File: config.mk
export PLATFORM = ihp-sg13g2
export DESIGN_NAME = hazard_stall_ctrl
export DESIGN_NICKNAME = d
export VERILOG_FILES = /design/src/rtl/hazard_stall_ctrl.sv
export SDC_FILE = /design/constraint.sdc
export NUM_CORES = 1
export LEC_CHECK = 0
export ABC_AREA = 1
export CORE_MARGIN = 20
export CORE_UTILIZATION = 58
export CTS_BUF_LIST = sg13g2_buf_4
export DETAILED_ROUTE_END_ITERATION = 16
export DONT_BUFFER_PORTS = 1
export PLACE_DENSITY_LB_ADDON = 0.08
export SYNTH_ARGS = -nofsm -noshare
export SYNTH_HDL_FRONTEND = slang
export SYNTH_SLANG_ARGS = --single-unit
File: constraint.sdc
create_clock -name clk -period 1.6 [get_ports clk]
set_input_delay 0.16 -clock clk [delete_from_list [all_inputs] [get_ports clk]]
set_output_delay 0.16 -clock clk [all_outputs]
set_load 0.01 [all_outputs]
File: src/rtl/hazard_stall_ctrl.sv
// Pipeline stall/flush sequencer for the 5-stage MIPS core: load-use bubble,
// multi-cycle mult/div occupancy of EX, and taken-branch IF/ID flush.
module hazard_stall_ctrl #(
  parameter int unsigned MD_LATENCY = 4,
  parameter int unsigned STAT_W     = 16
) (
  input  logic              clk,
  input  logic              reset,
  input  logic [4:0]        id_rs,
  input  logic [4:0]        id_rt,
  input  logic              id_uses_rs,
  input  logic              id_uses_rt,
  input  logic [4:0]        ex_rt,
  input  logic              ex_memtoreg,
  input  logic              ex_muldiv,
  input  logic              id_branch_taken,
  output logic              pc_le,
  output logic              if_id_le,
  output logic              if_id_clear,
  output logic              id_ex_le,
  output logic              id_ex_clear,
  output logic              md_busy,
  output logic [STAT_W-1:0] stall_cycles
);

  typedef enum logic {RUN, MD_BUSY} state_t;

  state_t              state_q, state_d;
  logic [7:0]          md_cnt_q, md_cnt_d;
  logic [STAT_W-1:0]   stall_q, stall_d;
  logic                load_use;

  assign load_use = ex_memtoreg && (ex_rt != 5'd0) &&
                    ((id_uses_rs && (id_rs == ex_rt)) ||
                     (id_uses_rt && (id_rt == ex_rt)));

  always_comb begin
    state_d     = state_q;
    md_cnt_d    = md_cnt_q;
    stall_d     = stall_q;
    pc_le       = 1'b1;
    if_id_le    = 1'b1;
    id_ex_le    = 1'b1;
    if_id_clear = 1'b0;
    id_ex_clear = 1'b0;
    md_busy     = 1'b0;

    if (reset) begin
      pc_le       = 1'b0;
      if_id_le    = 1'b0;
      id_ex_le    = 1'b0;
      if_id_clear = 1'b1;
      id_ex_clear = 1'b1;
      state_d     = RUN;
      md_cnt_d    = '0;
      stall_d     = '0;
    end else begin
      unique case (state_q)
        RUN: begin
          if (ex_muldiv) begin
            pc_le    = 1'b0;
            if_id_le = 1'b0;
            id_ex_le = 1'b0;
            md_cnt_d = 8'(MD_LATENCY - 2);
            state_d  = MD_BUSY;
          end else if (load_use) begin
            // Bubble wins over a taken branch; the branch is re-resolved next cycle.
            pc_le       = 1'b0;
            if_id_le    = 1'b0;
            id_ex_clear = 1'b1;
          end else if (id_branch_taken) begin
            if_id_clear = 1'b1;
          end
        end
        MD_BUSY: begin
          md_busy = 1'b1;
          if (md_cnt_q != 8'd0) begin
            pc_le    = 1'b0;
            if_id_le = 1'b0;
            id_ex_le = 1'b0;
            md_cnt_d = md_cnt_q - 8'd1;
          end else begin
            // ex_muldiv is still high here; returning to RUN without a retrigger check.
            if_id_clear = id_branch_taken;
            state_d     = RUN;
          end
        end
        default: state_d = RUN;
      endcase

      if (!pc_le && (stall_q != '1))
        stall_d = stall_q + 1'b1;
    end
  end

  always_ff @(posedge clk) begin
    state_q  <= state_d;
    md_cnt_q <= md_cnt_d;
    stall_q  <= stall_d;
  end

  assign stall_cycles = stall_q;

endmodule
# Yosys cells after proc, flatten, opt, wreduce, memory -nomap -nowiden
# Index checks and enable logic that the tools add are counted.
# Widths: inputs -> output; s select.
# word_totals
regBits,25
mem_count,0
latchBits,0
output_inout_bits,22
mem_bits_ro,0
word_cells,49
mem_bits_rw,0
in_bits,22
# classes
div_mod_pow,0
bitwise,1
mul,0
mux,28
add_sub_neg,2
eq_ne,5
magnitude_cmp,0
n_reduce_logical,10
shifts,0
# ops
cell,n
$mux 1,21
$add 16x1->16 const B,1
$mux 8,2
$ne 16x16->1 const B,1
$pmux 8 s2,1
$eq 5x5->1,2
$pmux 1 s2,4
$reduce_bool 8->1,1
$sub 8x1->8 const B,1
$logic_and 1x1->1,5
$reduce_bool 5->1,1
$ne 2x1->1 const B,1
$ne 2x2->1 const B,1
$reduce_and 2->1,1
$logic_not 1->1,1
$logic_or 1x1->1,1
$not 1->1,1

# Depth between registers and ports, before layout
# Gate-level depths: netlist of the first run.
# depth
depth_word,10
ltp_mapped,16
depth_no_buf,16

# Worst setup path before layout of the first run
# No wires, ideal clock.
# synth_timing
kind,register to register
start,"reg stall_q[1], in the netlist stall_cycles[1]"
end,"reg stall_q[10], in the netlist stall_cycles[10]"
slack_ns,-0.057
synth_period_minus_slack_ns,1.657
path_stages_with_launch,12
n_path_buf,1
arrival_ns,1.531
path_cell_list,dfrbpq_1 > nand2_2 > nor3_2 > nand4_1 > nor3_2 > nand4_1 > nor3_2 > nand3_1 > buf_4 > nand2_2 > nand2_1 > a21oi_1
# synth_via
elab_chain_len,2
word_cells_on_any_way,3
cone_classes,add/sub: 1; eq/ne: 1; reduce/logical: 1
# synth_rtl
element,line,rtl
start: declaration,30,"logic [STAT_W-1:0] stall_q, stall_d;"
start signal: assignment,99,stall_q <= stall_d;
"parallel branches: the longest is 2 deep, another holds $add 16x1->16",--,
# Parallel ways; which one is timed is not known.
# A chain may end at the register's enable or synchronous reset.

# Worst setup path after layout of the first run
# layout_timing
start,"reg stall_q[0], in the netlist stall_cycles[0]"
end,"reg stall_q[13], in the netlist stall_cycles[13]"
# Same word-level chain as after synthesis.

==> results by group, run 1 <==
Timing
  • Slew @ Worst Pin: around 0.19 ns
  • Post-route minimum period: about 1.7 ns
  • Achievable frequency: 574 MHz
  • Final hold vios: 0
  • Worst Skew: ~0.0052 ns
  • Rel. slew slack: a little over 90%
  • RSZ-0062 raised after global routing: true
  • PnR worst setup slack: -0.142 ns
  • Final setup fails: 15
  • Max-fanout violation count: 0
  • Period utilisation layout: 109%
  • Pins Over Slew Limit: 0

Power
  • Comb pwr share: 35.3%
  • Clk network pwr share: 13.1%
  • Total power: 0.00204 W
  • PwrDens: 544 nW/um^2
  • Lkg Pwr: 76.1 nW
  • Net Sw Power: 0.000620 W
  • Register share of total power: 51.6%
  • Switch share: between 30% and 40%
  • Internal power: between 0.001 and 0.0015 W
  • Maximum VDD drop: 3.88 mV

Final layout
  • Area Overhead vs Synth: 29.8%
  • Final core utilization: a little over four fifths
  • Antenna diodes: 0
  • Nets: 318
  • FILL cells: 155
  • Design Area, Final: 3750 sq um
  • Share of cells above drive strength 1: roughly a fifth

Logic synthesis
  • Synth Instances: 212
  • Post-Syn Area: slightly below 3000 sq um
  • Flop and latch count out of synthesis: 25
  • Syn_area_per_cell: 13.6 sq um
  • Distinct cells, synth: 27
  • Synth warn: 1
  • Register area share after synthesis: between 40% and 50%

Setup path
  • Most used cell, CP: nor3_2
  • Crit-path slowest cell: dfrbpq_2
  • Delay-heaviest family, CP: simple AND/OR/NAND/NOR gates
  • Largest stage delay, worst path: ~0.20 ns
  • Crit-path max FO: 4
  • Worst setup SP type: register
  • Crit path capture type: register
  • Critical path buffers and inverters: 2
  • CP Cell Sequence: nand2_2, nor3_2, nand4_1, nor3_2, nand4_1, nor3_2, nand3_1, buf_4, nand2_2, buf_8, nand2_1, a21oi_1
  • Crit path kind: register to register
  • Data arrival, critical path: 1.81 ns
  • Crit path required time: about 1.7 ns

Placement
  • Input/output buffers: 0
  • Hpwl dp: 4.73 mm
  • Area after DPL: 3180 sq um
  • RePlAce Congestion: 0.596

Route
  • Via density: 6.06
  • DR vias: 1,799
  • Drc violations: 0
  • Drt pass-1 iters: 4
  • 1st-iter DRT viols: 90
  • DR WL/cell: 24.2 um
  • Final WL: 7.19 mm
  • Final antenna-violating net count: 0

Floorplanning
  • Num rows: 17
  • I/O pins: 44
  • Die footprint: 12,200 sq um
  • Taps Inserted: 0
  • Die width: approximately 110 um
  • Die H: 111 um
  • Core area: 4500 sq um
  • Initial Util: 64.2%

Global route
  • Vias in the first global route: about 1.6k
  • Grt ovf: 0
  • Antenna violations before repair: 0
  • First-pass GRT wire length: 9.93 mm
  • Largest net degree at the start of global routing: 13
  • GRT Total Usage: 7.34%

Worst hold path
  • Class of the worst hold path: primary input to register

CTS
  • CTS tree: done
  • Clock Latency Late Sink: 0.20 ns
  • Clk root buf: buf_4
  • CTS sink cnt: 25
  • Cts bufs inserted: 5
  • Reg clk slew, reported paths: 0.05 ns
  • Clk buf depth: 2
  • H-tree Lvls: 2

Run status
  • Failing checks: setup timing
  • Status: complete, but fails checks

Run
  • Max Cap Viol: 0
[stage by stage]
step / worst slack, ns / std cells / hold WS [ns] / setup TNS (ns)
finish: -0.142 / 297 / 0.00744 / -1.60
global route: -0.245 / 297 / -0.00629 / -3.44
CTS: -0.00523 / 286 / 0.00809 / -0.00523
detailed placement: -0.119 / 253 / 0.221 / -1.16
global placement: 0.0167 / 253 / 0.219 / 0
floorplan: -0.0165 / 236 / 0.262 / -0.203
[worst paths after layout]
path / from / to / slack, ns / depth (start not counted)
worst max register to register: stall_cycles[0] / stall_cycles[13] / -0.14 / 12
worst max-delay path: stall_cycles[0] / stall_cycles[13] / -0.14 / 12
worst min register to register: md_cnt_q[7] / md_cnt_q[7] / 0.32 / 2
worst min-delay path: reset / stall_cycles[10] / 0.007 / 1
[cells in the mapped netlist, drive strengths merged]
master | instances | area [sq um]
nand2 | 32 | 240
a21o | 4 | 50.8
a22oi | 1 | 10.8
nor3 | 6 | 76.2
a21oi | 15 | 142
buf | 6 | 67.1
nand4 | 4 | 43.5
nor2b | 2 | 18.1
xnor2 | 13 | 189
nor2 | 37 | 301
tiehi | 1 | 7.26
nand3 | 18 | 163
nand2b | 3 | 27.2
dfrbpq | 25 | 1220
o21ai | 9 | 81.6
xor2 | 2 | 29.0
a221oi | 1 | 14.5
nor4 | 2 | 21.8
inv | 31 | 183
[registers in the layout, indices dropped and copies added, names as in the netlist]
register,cells
stall_cycles,16
state_q,1
md_cnt_q,8
[per-layer routing]
| layer | share of wire [%] | global-route usage, % | wire (um) |
|---|---|---|---|
| Metal5 | 0.042 | 0 | 3 |
| Metal4 | 12 | 0.196 | 849 |
| Metal3 | 40 | 10.7 | 2900 |
| Metal2 | 48 | 19.6 | 3430 |
[power by group through the flow]
stage          logic [W]  clock network (W)  registers (W)
2_1_floorplan   0.000304                  0        0.00107
3_3_place_gp    0.000420                  0        0.00105
3_5_place_dp    0.000448                  0        0.00106
4_1_cts         0.000576           0.000270        0.00105
5_1_grt         0.000784           0.000292        0.00106
6_report        0.000721           0.000268        0.00105
[what timing repair did]
action	CTS	global route
pin swaps	5	18
gates resized for setup	10	28
hold buffers	0	1
hold endpoints to repair	0	1
setup buffers	25	14
setup endpoints to repair	24	21
[cell families (layout without fill, tap and decap cells)]
family | count (synthesis) | count (layout) | share of synthesized area, %
and+or+nand+nor | 104 | 104 | 30.8
DFF | 25 | 25 | 42.4
xor gates and xnor gates | 15 | 15 | 7.53
AOI/OAI and AO/OA | 30 | 30 | 10.4
buffers and inverters | 37 | 98 | 8.66
other | 1 | 25 | 0.251
[layout by cell type (no fill, tap or decap), drive strengths merged]
| cell type | instances |
|---|---|
| a21o | 4 |
| a21oi | 15 |
| a221oi | 1 |
| a22oi | 1 |
| buf | 63 |
| dfrbpq | 25 |
| dlygate4sd3 | 1 |
| inv | 34 |
| nand2 | 32 |
| nand2b | 3 |
| nand3 | 18 |
| nand4 | 4 |
| nor2 | 37 |
| nor2b | 2 |
| nor3 | 6 |
| nor4 | 2 |
| o21ai | 9 |
| tiehi | 25 |
| xnor2 | 13 |
| xor2 | 2 |
[area by class of cell]
class	instances	area, sq um	area share (%)
timing repair buffer	59	572	15.2
tie	25	181	4.84
multi-input combinational	149	1490	39.6
inverter	31	191	5.08
sequential	25	1230	32.9
clock buffer	5	72.6	1.93
clock inverter	3	16.3	0.435
No activity file was read; power rests on OpenSTA's default activity.
==> run 2: changes to the inputs <==
Settings changed: HOLD_SLACK_MARGIN set to 0.03.
==> run 2 against run 1 <==
Compared with the run above:
- the run still ends with setup timing unresolved
- design area rose by 0.58%
- highest routed layer unchanged
- via count fell by 0.89%
- worst setup slack improved by 0.013 ns
- routed wire length rose by 2.0%
- clock power rose by 3%
- combinational power rose by 0.6%
- global-route usage rose by 0.050 points
==> results by group, run 2 (synthesis results as in run 1) <==
Run status
  • Status: complete, but fails checks
  • Failing checks: setup timing

Route
  • DR WL/cell: 24.7 um
  • Drt pass-1 iters: 4
  • 1st-iter DRT viols: 102
  • Final antenna-violating net count: 0
  • Via density: 6.00
  • Final WL: around 7.3 mm
  • DR vias: about 1.8k
  • Drc violations: 0

Power
  • Net Sw Power: 0.000631 W
  • Clk network pwr share: between 10% and 20%
  • Maximum VDD drop: 3.66 mV
  • Comb pwr share: 35.3%
  • Switch share: 30.8%
  • PwrDens: between 500 and 600 nW/um^2
  • Lkg Pwr: between 70 and 80 nW
  • Register share of total power: 51.3%
  • Internal power: approximately 0.0014 W

Final layout
  • Nets: 318
  • Final core utilization: approximately 84%
  • Share of cells above drive strength 1: between 20% and 30%
  • Antenna diodes: 0
  • FILL cells: 155
  • Area Overhead vs Synth: 30.6%
  • Most frequent cells in the layout: buf_1 (47), inv_1 (28), tiehi (25), nand2_1 (22), dfrbpq_1 (20)
  • Storage cell area: 1230 sq um
  • Most common cell after layout, fill and taps aside: buf_1
  • Multi-input combinational cell area: ~1500 sq um
  • Max reg flops: 16
  • Non-Filler Instances: 297

Placement
  • RePlAce Congestion: 0.596
  • Post-Place Setup Slack: -0.119 ns
  • Input/output buffers: 0
  • Placed cells: 253
  • Hpwl dp: 4.73 mm

Setup path
  • R2r setup slk: -0.13 ns
  • Reg2Reg Launch Point: stall_cycles[1]
  • Crit path from: stall_cycles[1]
  • Crit-path slowest cell: dfrbpq_2
  • Crit-path max FO: 3
  • CP Cell Sequence: nand2_2, nor3_2, nand4_1, nor3_2, nand4_1, nor3_2, nand3_1, buf_4, nand2_2, buf_2, nand2_2, nand2_1, nor2_1
  • Worst setup SP type: register
  • FF-to-FF End: stall_cycles[0]
  • Crit path capture type: register
  • Crit path required time: 1.69 ns
  • Worst-case reg-to-reg path depth: 13
  • Data arrival, critical path: 1.82 ns
  • Crit path kind: register to register
  • Largest stage delay, worst path: approximately 0.20 ns

Timing
  • Slew @ Worst Pin: ~0.22 ns
  • Hold WS: 0.116 ns
  • Worst Skew: 0.00737 ns
  • Setup TNS: -1.49 ns
  • Post-route minimum period: ~1.7 ns
  • RSZ-0062 raised after global routing: true
  • Max-fanout violation count: 0
  • Achievable frequency: about 580 MHz
  • Pins Over Slew Limit: 0
  • Final hold vios: 0
  • PnR worst setup slack: -0.129 ns
  • Final setup fails: 15
  • Rel. slew slack: 91.4%
  • Period utilisation layout: 108%

Floorplanning
  • Taps Inserted: 0
  • I/O pins: 44
  • Initial Util: 64.2%
  • Num rows: 17
  • Die footprint: 12,200 sq um
  • Die width: around 110 um
  • Die H: roughly 110 um
  • Core area: 4500 sq um

CTS
  • Clk buf depth: 2
  • Reg clk slew, reported paths: 0.05 ns
  • Clock Latency Late Sink: around 0.2 ns
  • CTS sink cnt: 25
  • CTS tree: done
  • Clk root buf: buf_4
  • Cts bufs inserted: 5
  • H-tree Lvls: 2

Worst hold path
  • Worst hold stages: 2
  • WHS Endpoint: md_cnt_q[7]
  • Class of the worst hold path: primary input to register
  • Hold Startpoint: ex_muldiv

Global route
  • Grt ovf: 0
  • Largest net degree at the start of global routing: 9
  • Vias in the first global route: 1,584
  • Antenna violations before repair: 0
  • GRT Total Usage: approximately 7.4%
  • First-pass GRT wire length: 10.0 mm

Run
  • Max Cap Viol: 0
run 2: final cells by class:
type,count,area share [%]
Multi-Input combinational cell,149,40.0
Clock buffer,5,1.92
Timing Repair Buffer,59,15.1
Inverter,31,5.05
Tie cell,25,4.81
Clock inverter,3,0.433
Sequential cell,25,32.7
run 2: through the flow:
| step | instance area [sq um] | total power [W] |
|---|---|---|
| 2_1_floorplan | 3070 | 0.00137 |
| 3_3_place_gp | 3180 | 0.00147 |
| 3_5_place_dp | 3180 | 0.00150 |
| 4_1_cts | 3500 | 0.00190 |
| 5_1_grt | 3770 | 0.00214 |
| 6_report | 3770 | 0.00205 |
run 2: how the worst max path moves through the flow:
stage,cells after the start,slack [ns],end
2_1_floorplan,11,-0.02,stall_cycles[10]
3_5_place_dp,16,-0.12,stall_cycles[11]
5_1_grt,13,-0.24,stall_cycles[0]
4_1_cts,14,-0.005,if_id_clear
6_report,13,-0.13,stall_cycles[0]
3_3_place_gp,16,0.02,stall_cycles[11]
run 2: power by group through the flow:
stage	Clock (W)	Sequential [W]	Combinational, W
finish	0.000276	0.00105	0.000725
global route	0.000297	0.00106	0.000788
CTS	0.000270	0.00105	0.000579
detailed placement	0	0.00106	0.000448
global placement	0	0.00105	0.000420
floorplan	0	0.00107	0.000304
run 2: worst max-delay path, delay by kind of cell (launching register included):
family                 cells  cell delay (ns)
buffers and inverters      2             0.22
and+or+nand+nor           11             1.19
DFF                        1             0.20
run 2: repair_timing:
| item | CTS | global route |
|---|---|---|
| pin swaps | 5 | 17 |
| gates resized for setup | 10 | 33 |
| endpoints found under the hold margin | 8 | 0 |
| hold buffers | 1 | 0 |
| endpoints found under the setup margin | 24 | 21 |
| setup buffers | 25 | 14 |
run 2: metal layers:
metal   wire (um)  global-route usage, %  share of wire, %  vias up
Metal5          3                      0             0.041        -
Metal4        785                  0.196                11        2
Metal3       3010                   10.9                41      119
Metal2       3540                   19.6                48      819
Metal1          -                      -                 -      843
==> run 3: changes to the inputs <==
Settings changed: CORE_UTILIZATION 58 to 50.
==> run 3 against run 2 <==
Compared with the run above:
- the run still ends with setup timing unresolved
- clock power down 6%
- power down 8.6%
- final cell count down 4.7%
- worst setup slack better by 0.040 ns
- largest cell class unchanged
==> results by group, run 3 (synthesis results as in run 1) <==
Run status
  • Status: complete, but fails checks
  • Failing checks: setup timing

Power
  • Net Sw Power: 0.000527 W
  • Total power: ~0.0019 W
  • Internal power: ~0.0013 W
  • Clk network pwr share: 13.9%
  • Switch share: 28.1%
  • Lkg Pwr: 138 nW
  • Register share of total power: a little under three fifths
  • Comb pwr share: between 30% and 40%
  • PwrDens: 522 nW/um^2
  • Maximum VDD drop: around 3.8 mV

CTS
  • Cts bufs inserted: 5
  • H-tree Lvls: 2
  • Reg clk slew, reported paths: 0.05 ns
  • Clk buf depth: 2
  • CTS sink cnt: 25
  • CTS tree: done
  • Clk root buf: buf_4
  • Clock Latency Late Sink: around 0.19 ns

Floorplanning
  • Core area: 5450 sq um
  • Taps Inserted: 0
  • Num rows: 19
  • Die width: 116 um
  • I/O pins: 44
  • Die footprint: around 13,000 sq um
  • Die H: 116 um
  • Initial Util: 53.1%

Setup path
  • Reg2Reg Launch Point: stall_cycles[1]
  • Crit path required time: 1.67 ns
  • Crit-path max FO: 4
  • Data arrival, critical path: roughly 1.8 ns
  • Crit path capture type: register
  • Worst setup SP type: register
  • CP Cell Sequence: nand2_2, nor3_2, nand4_1, nor3_2, nand4_1, nor3_2, nand3_1, buf_4, buf_8, buf_8, nand3_1, a21oi_1
  • Delay-heaviest family, CP: simple AND/OR/NAND/NOR gates
  • Worst-case reg-to-reg path depth: 12
  • FF-to-FF End: stall_cycles[12]
  • Largest stage delay, worst path: 0.22 ns
  • Crit path from: stall_cycles[1]
  • R2r setup slk: -0.09 ns
  • Crit path kind: register to register
  • Crit-path slowest cell: nand4_1
  • Critical path buffers and inverters: 3
  • Most used cell, CP: nor3_2

Timing
  • Rel. slew slack: 91.1%
  • Post-route minimum period: approximately 1.7 ns
  • Slew @ Worst Pin: 0.223 ns
  • Final hold vios: 0
  • Max-fanout violation count: 0
  • Achievable frequency: 592 MHz
  • PnR worst setup slack: -0.0885 ns
  • Final setup fails: 14
  • Pins Over Slew Limit: 0
  • RSZ-0062 raised after global routing: true
  • Period utilisation layout: 106%
  • Worst Skew: 0.00534 ns

Route
  • Drt pass-1 iters: 5
  • DR vias: 1,549
  • Via density: between 5 and 6
  • Final antenna-violating net count: 0
  • Drc violations: 0
  • Final WL: approximately 6 mm
  • DR WL/cell: around 21 um
  • 1st-iter DRT viols: 90

Final layout
  • Non-Filler Instances: 283
  • Most frequent cells in the layout: buf_1 (31), inv_1 (28), nand2_1 (26), tiehi (25), nor2_1 (22)
  • FILL cells: about 260
  • Final core utilization: 66.0%
  • Antenna diodes: 0
  • Share of cells above drive strength 1: between 10% and 20%
  • Area Overhead vs Synth: 24.4%
  • Most common cell after layout, fill and taps aside: buf_1
  • Max reg flops: 16
  • Multi-input combinational cell area: 1460 sq um
  • Nets: roughly 300
  • Storage cell area: 1230 sq um

Placement
  • Input/output buffers: 0
  • Hpwl dp: 4.57 mm
  • RePlAce Congestion: 0.579
  • Placed cells: 255

Global route
  • Grt Metal4 use: 0.140%
  • Busiest grt layer: Metal2
  • GR Util Metal3: 9.04%
  • Largest net degree at the start of global routing: 9
  • First-pass GRT wire length: between 8 and 9 mm
  • GRT Total Usage: 5.87%
  • GR Metal2 Demand/Resource: ~15%
  • Antenna violations before repair: 0
  • Vias in the first global route: 1,397
  • Grt ovf: 0

Worst hold path
  • Worst hold stages: 2
  • Hold Startpoint: ex_muldiv
  • WHS Endpoint: md_cnt_q[7]
  • Class of the worst hold path: primary input to register

Run
  • Max Cap Viol: 0
==> run 3: cell count changes in the layout (fill, tap and decap cells not counted), moves of 2 or more <==
cell	before	now
a21oi_1	9	13
a21oi_2	6	2
buf_1	47	31
buf_2	4	6
nand2_1	22	26
nand2_2	10	6
nor2_1	18	22
nor2_2	19	15
==> run 3: what timing repair did <==
action / CTS / global route
hold buffers: 1 / 0
setup buffers: 5 / 14
gates resized for setup: 8 / 21
pin swaps: 1 / 16
setup endpoints to repair: 20 / 19
hold endpoints to repair: 8 / 0
==> run 3: worst max path at each step <==
stage | endpoint | depth (start not counted)
floorplan | stall_cycles[10] | 11
global placement | stall_cycles[12] | 16
detailed placement | stall_cycles[14] | 16
CTS | pc_le | 15
global route | stall_cycles[3] | 12
finish | stall_cycles[12] | 12
==> run 3: layout make-up <==
cell class | count | share of cell area [%]
Multi-Input combinational cell | 149 | 40.5
Tie cell | 25 | 5.05
Timing Repair Buffer | 45 | 12.3
Clock buffer | 5 | 2.02
Sequential cell | 25 | 34.3
Clock inverter | 3 | 0.454
Inverter | 31 | 5.30
==> run 3: power groups by stage <==
stage | combinational (W) | sequential, W | clock (W)
after global routing | 0.000629 | 0.00106 | 0.000288
after CTS | 0.000494 | 0.00105 | 0.000272
after global placement | 0.000431 | 0.00105 | 0
after floorplan | 0.000304 | 0.00107 | 0
final | 0.000567 | 0.00105 | 0.000260
after detailed placement | 0.000445 | 0.00105 | 0
==> run 3: metal layers <==
layer / share of wire, % / routed length (um)
Metal3: 43 / 2590
Metal4: 4.8 / 287
Metal5: 0 / 0
Metal2: 52 / 3110
==> run 3: per-stage QoR <==
| step | worst slack, ns | setup TNS, ns | hold slack (ns) | instance area, sq um |
|---|---|---|---|---|
| final | -0.0885 | -0.984 | 0.125 | 3590 |
| after global routing | -0.201 | -2.54 | 0.148 | 3590 |
| after CTS | 0.00101 | 0 | 0.118 | 3380 |
| after detailed placement | -0.0814 | -0.696 | 0.224 | 3200 |
| after global placement | -0.00714 | -0.0139 | 0.218 | 3200 |
| after floorplan | -0.0165 | -0.203 | 0.262 | 3070 |
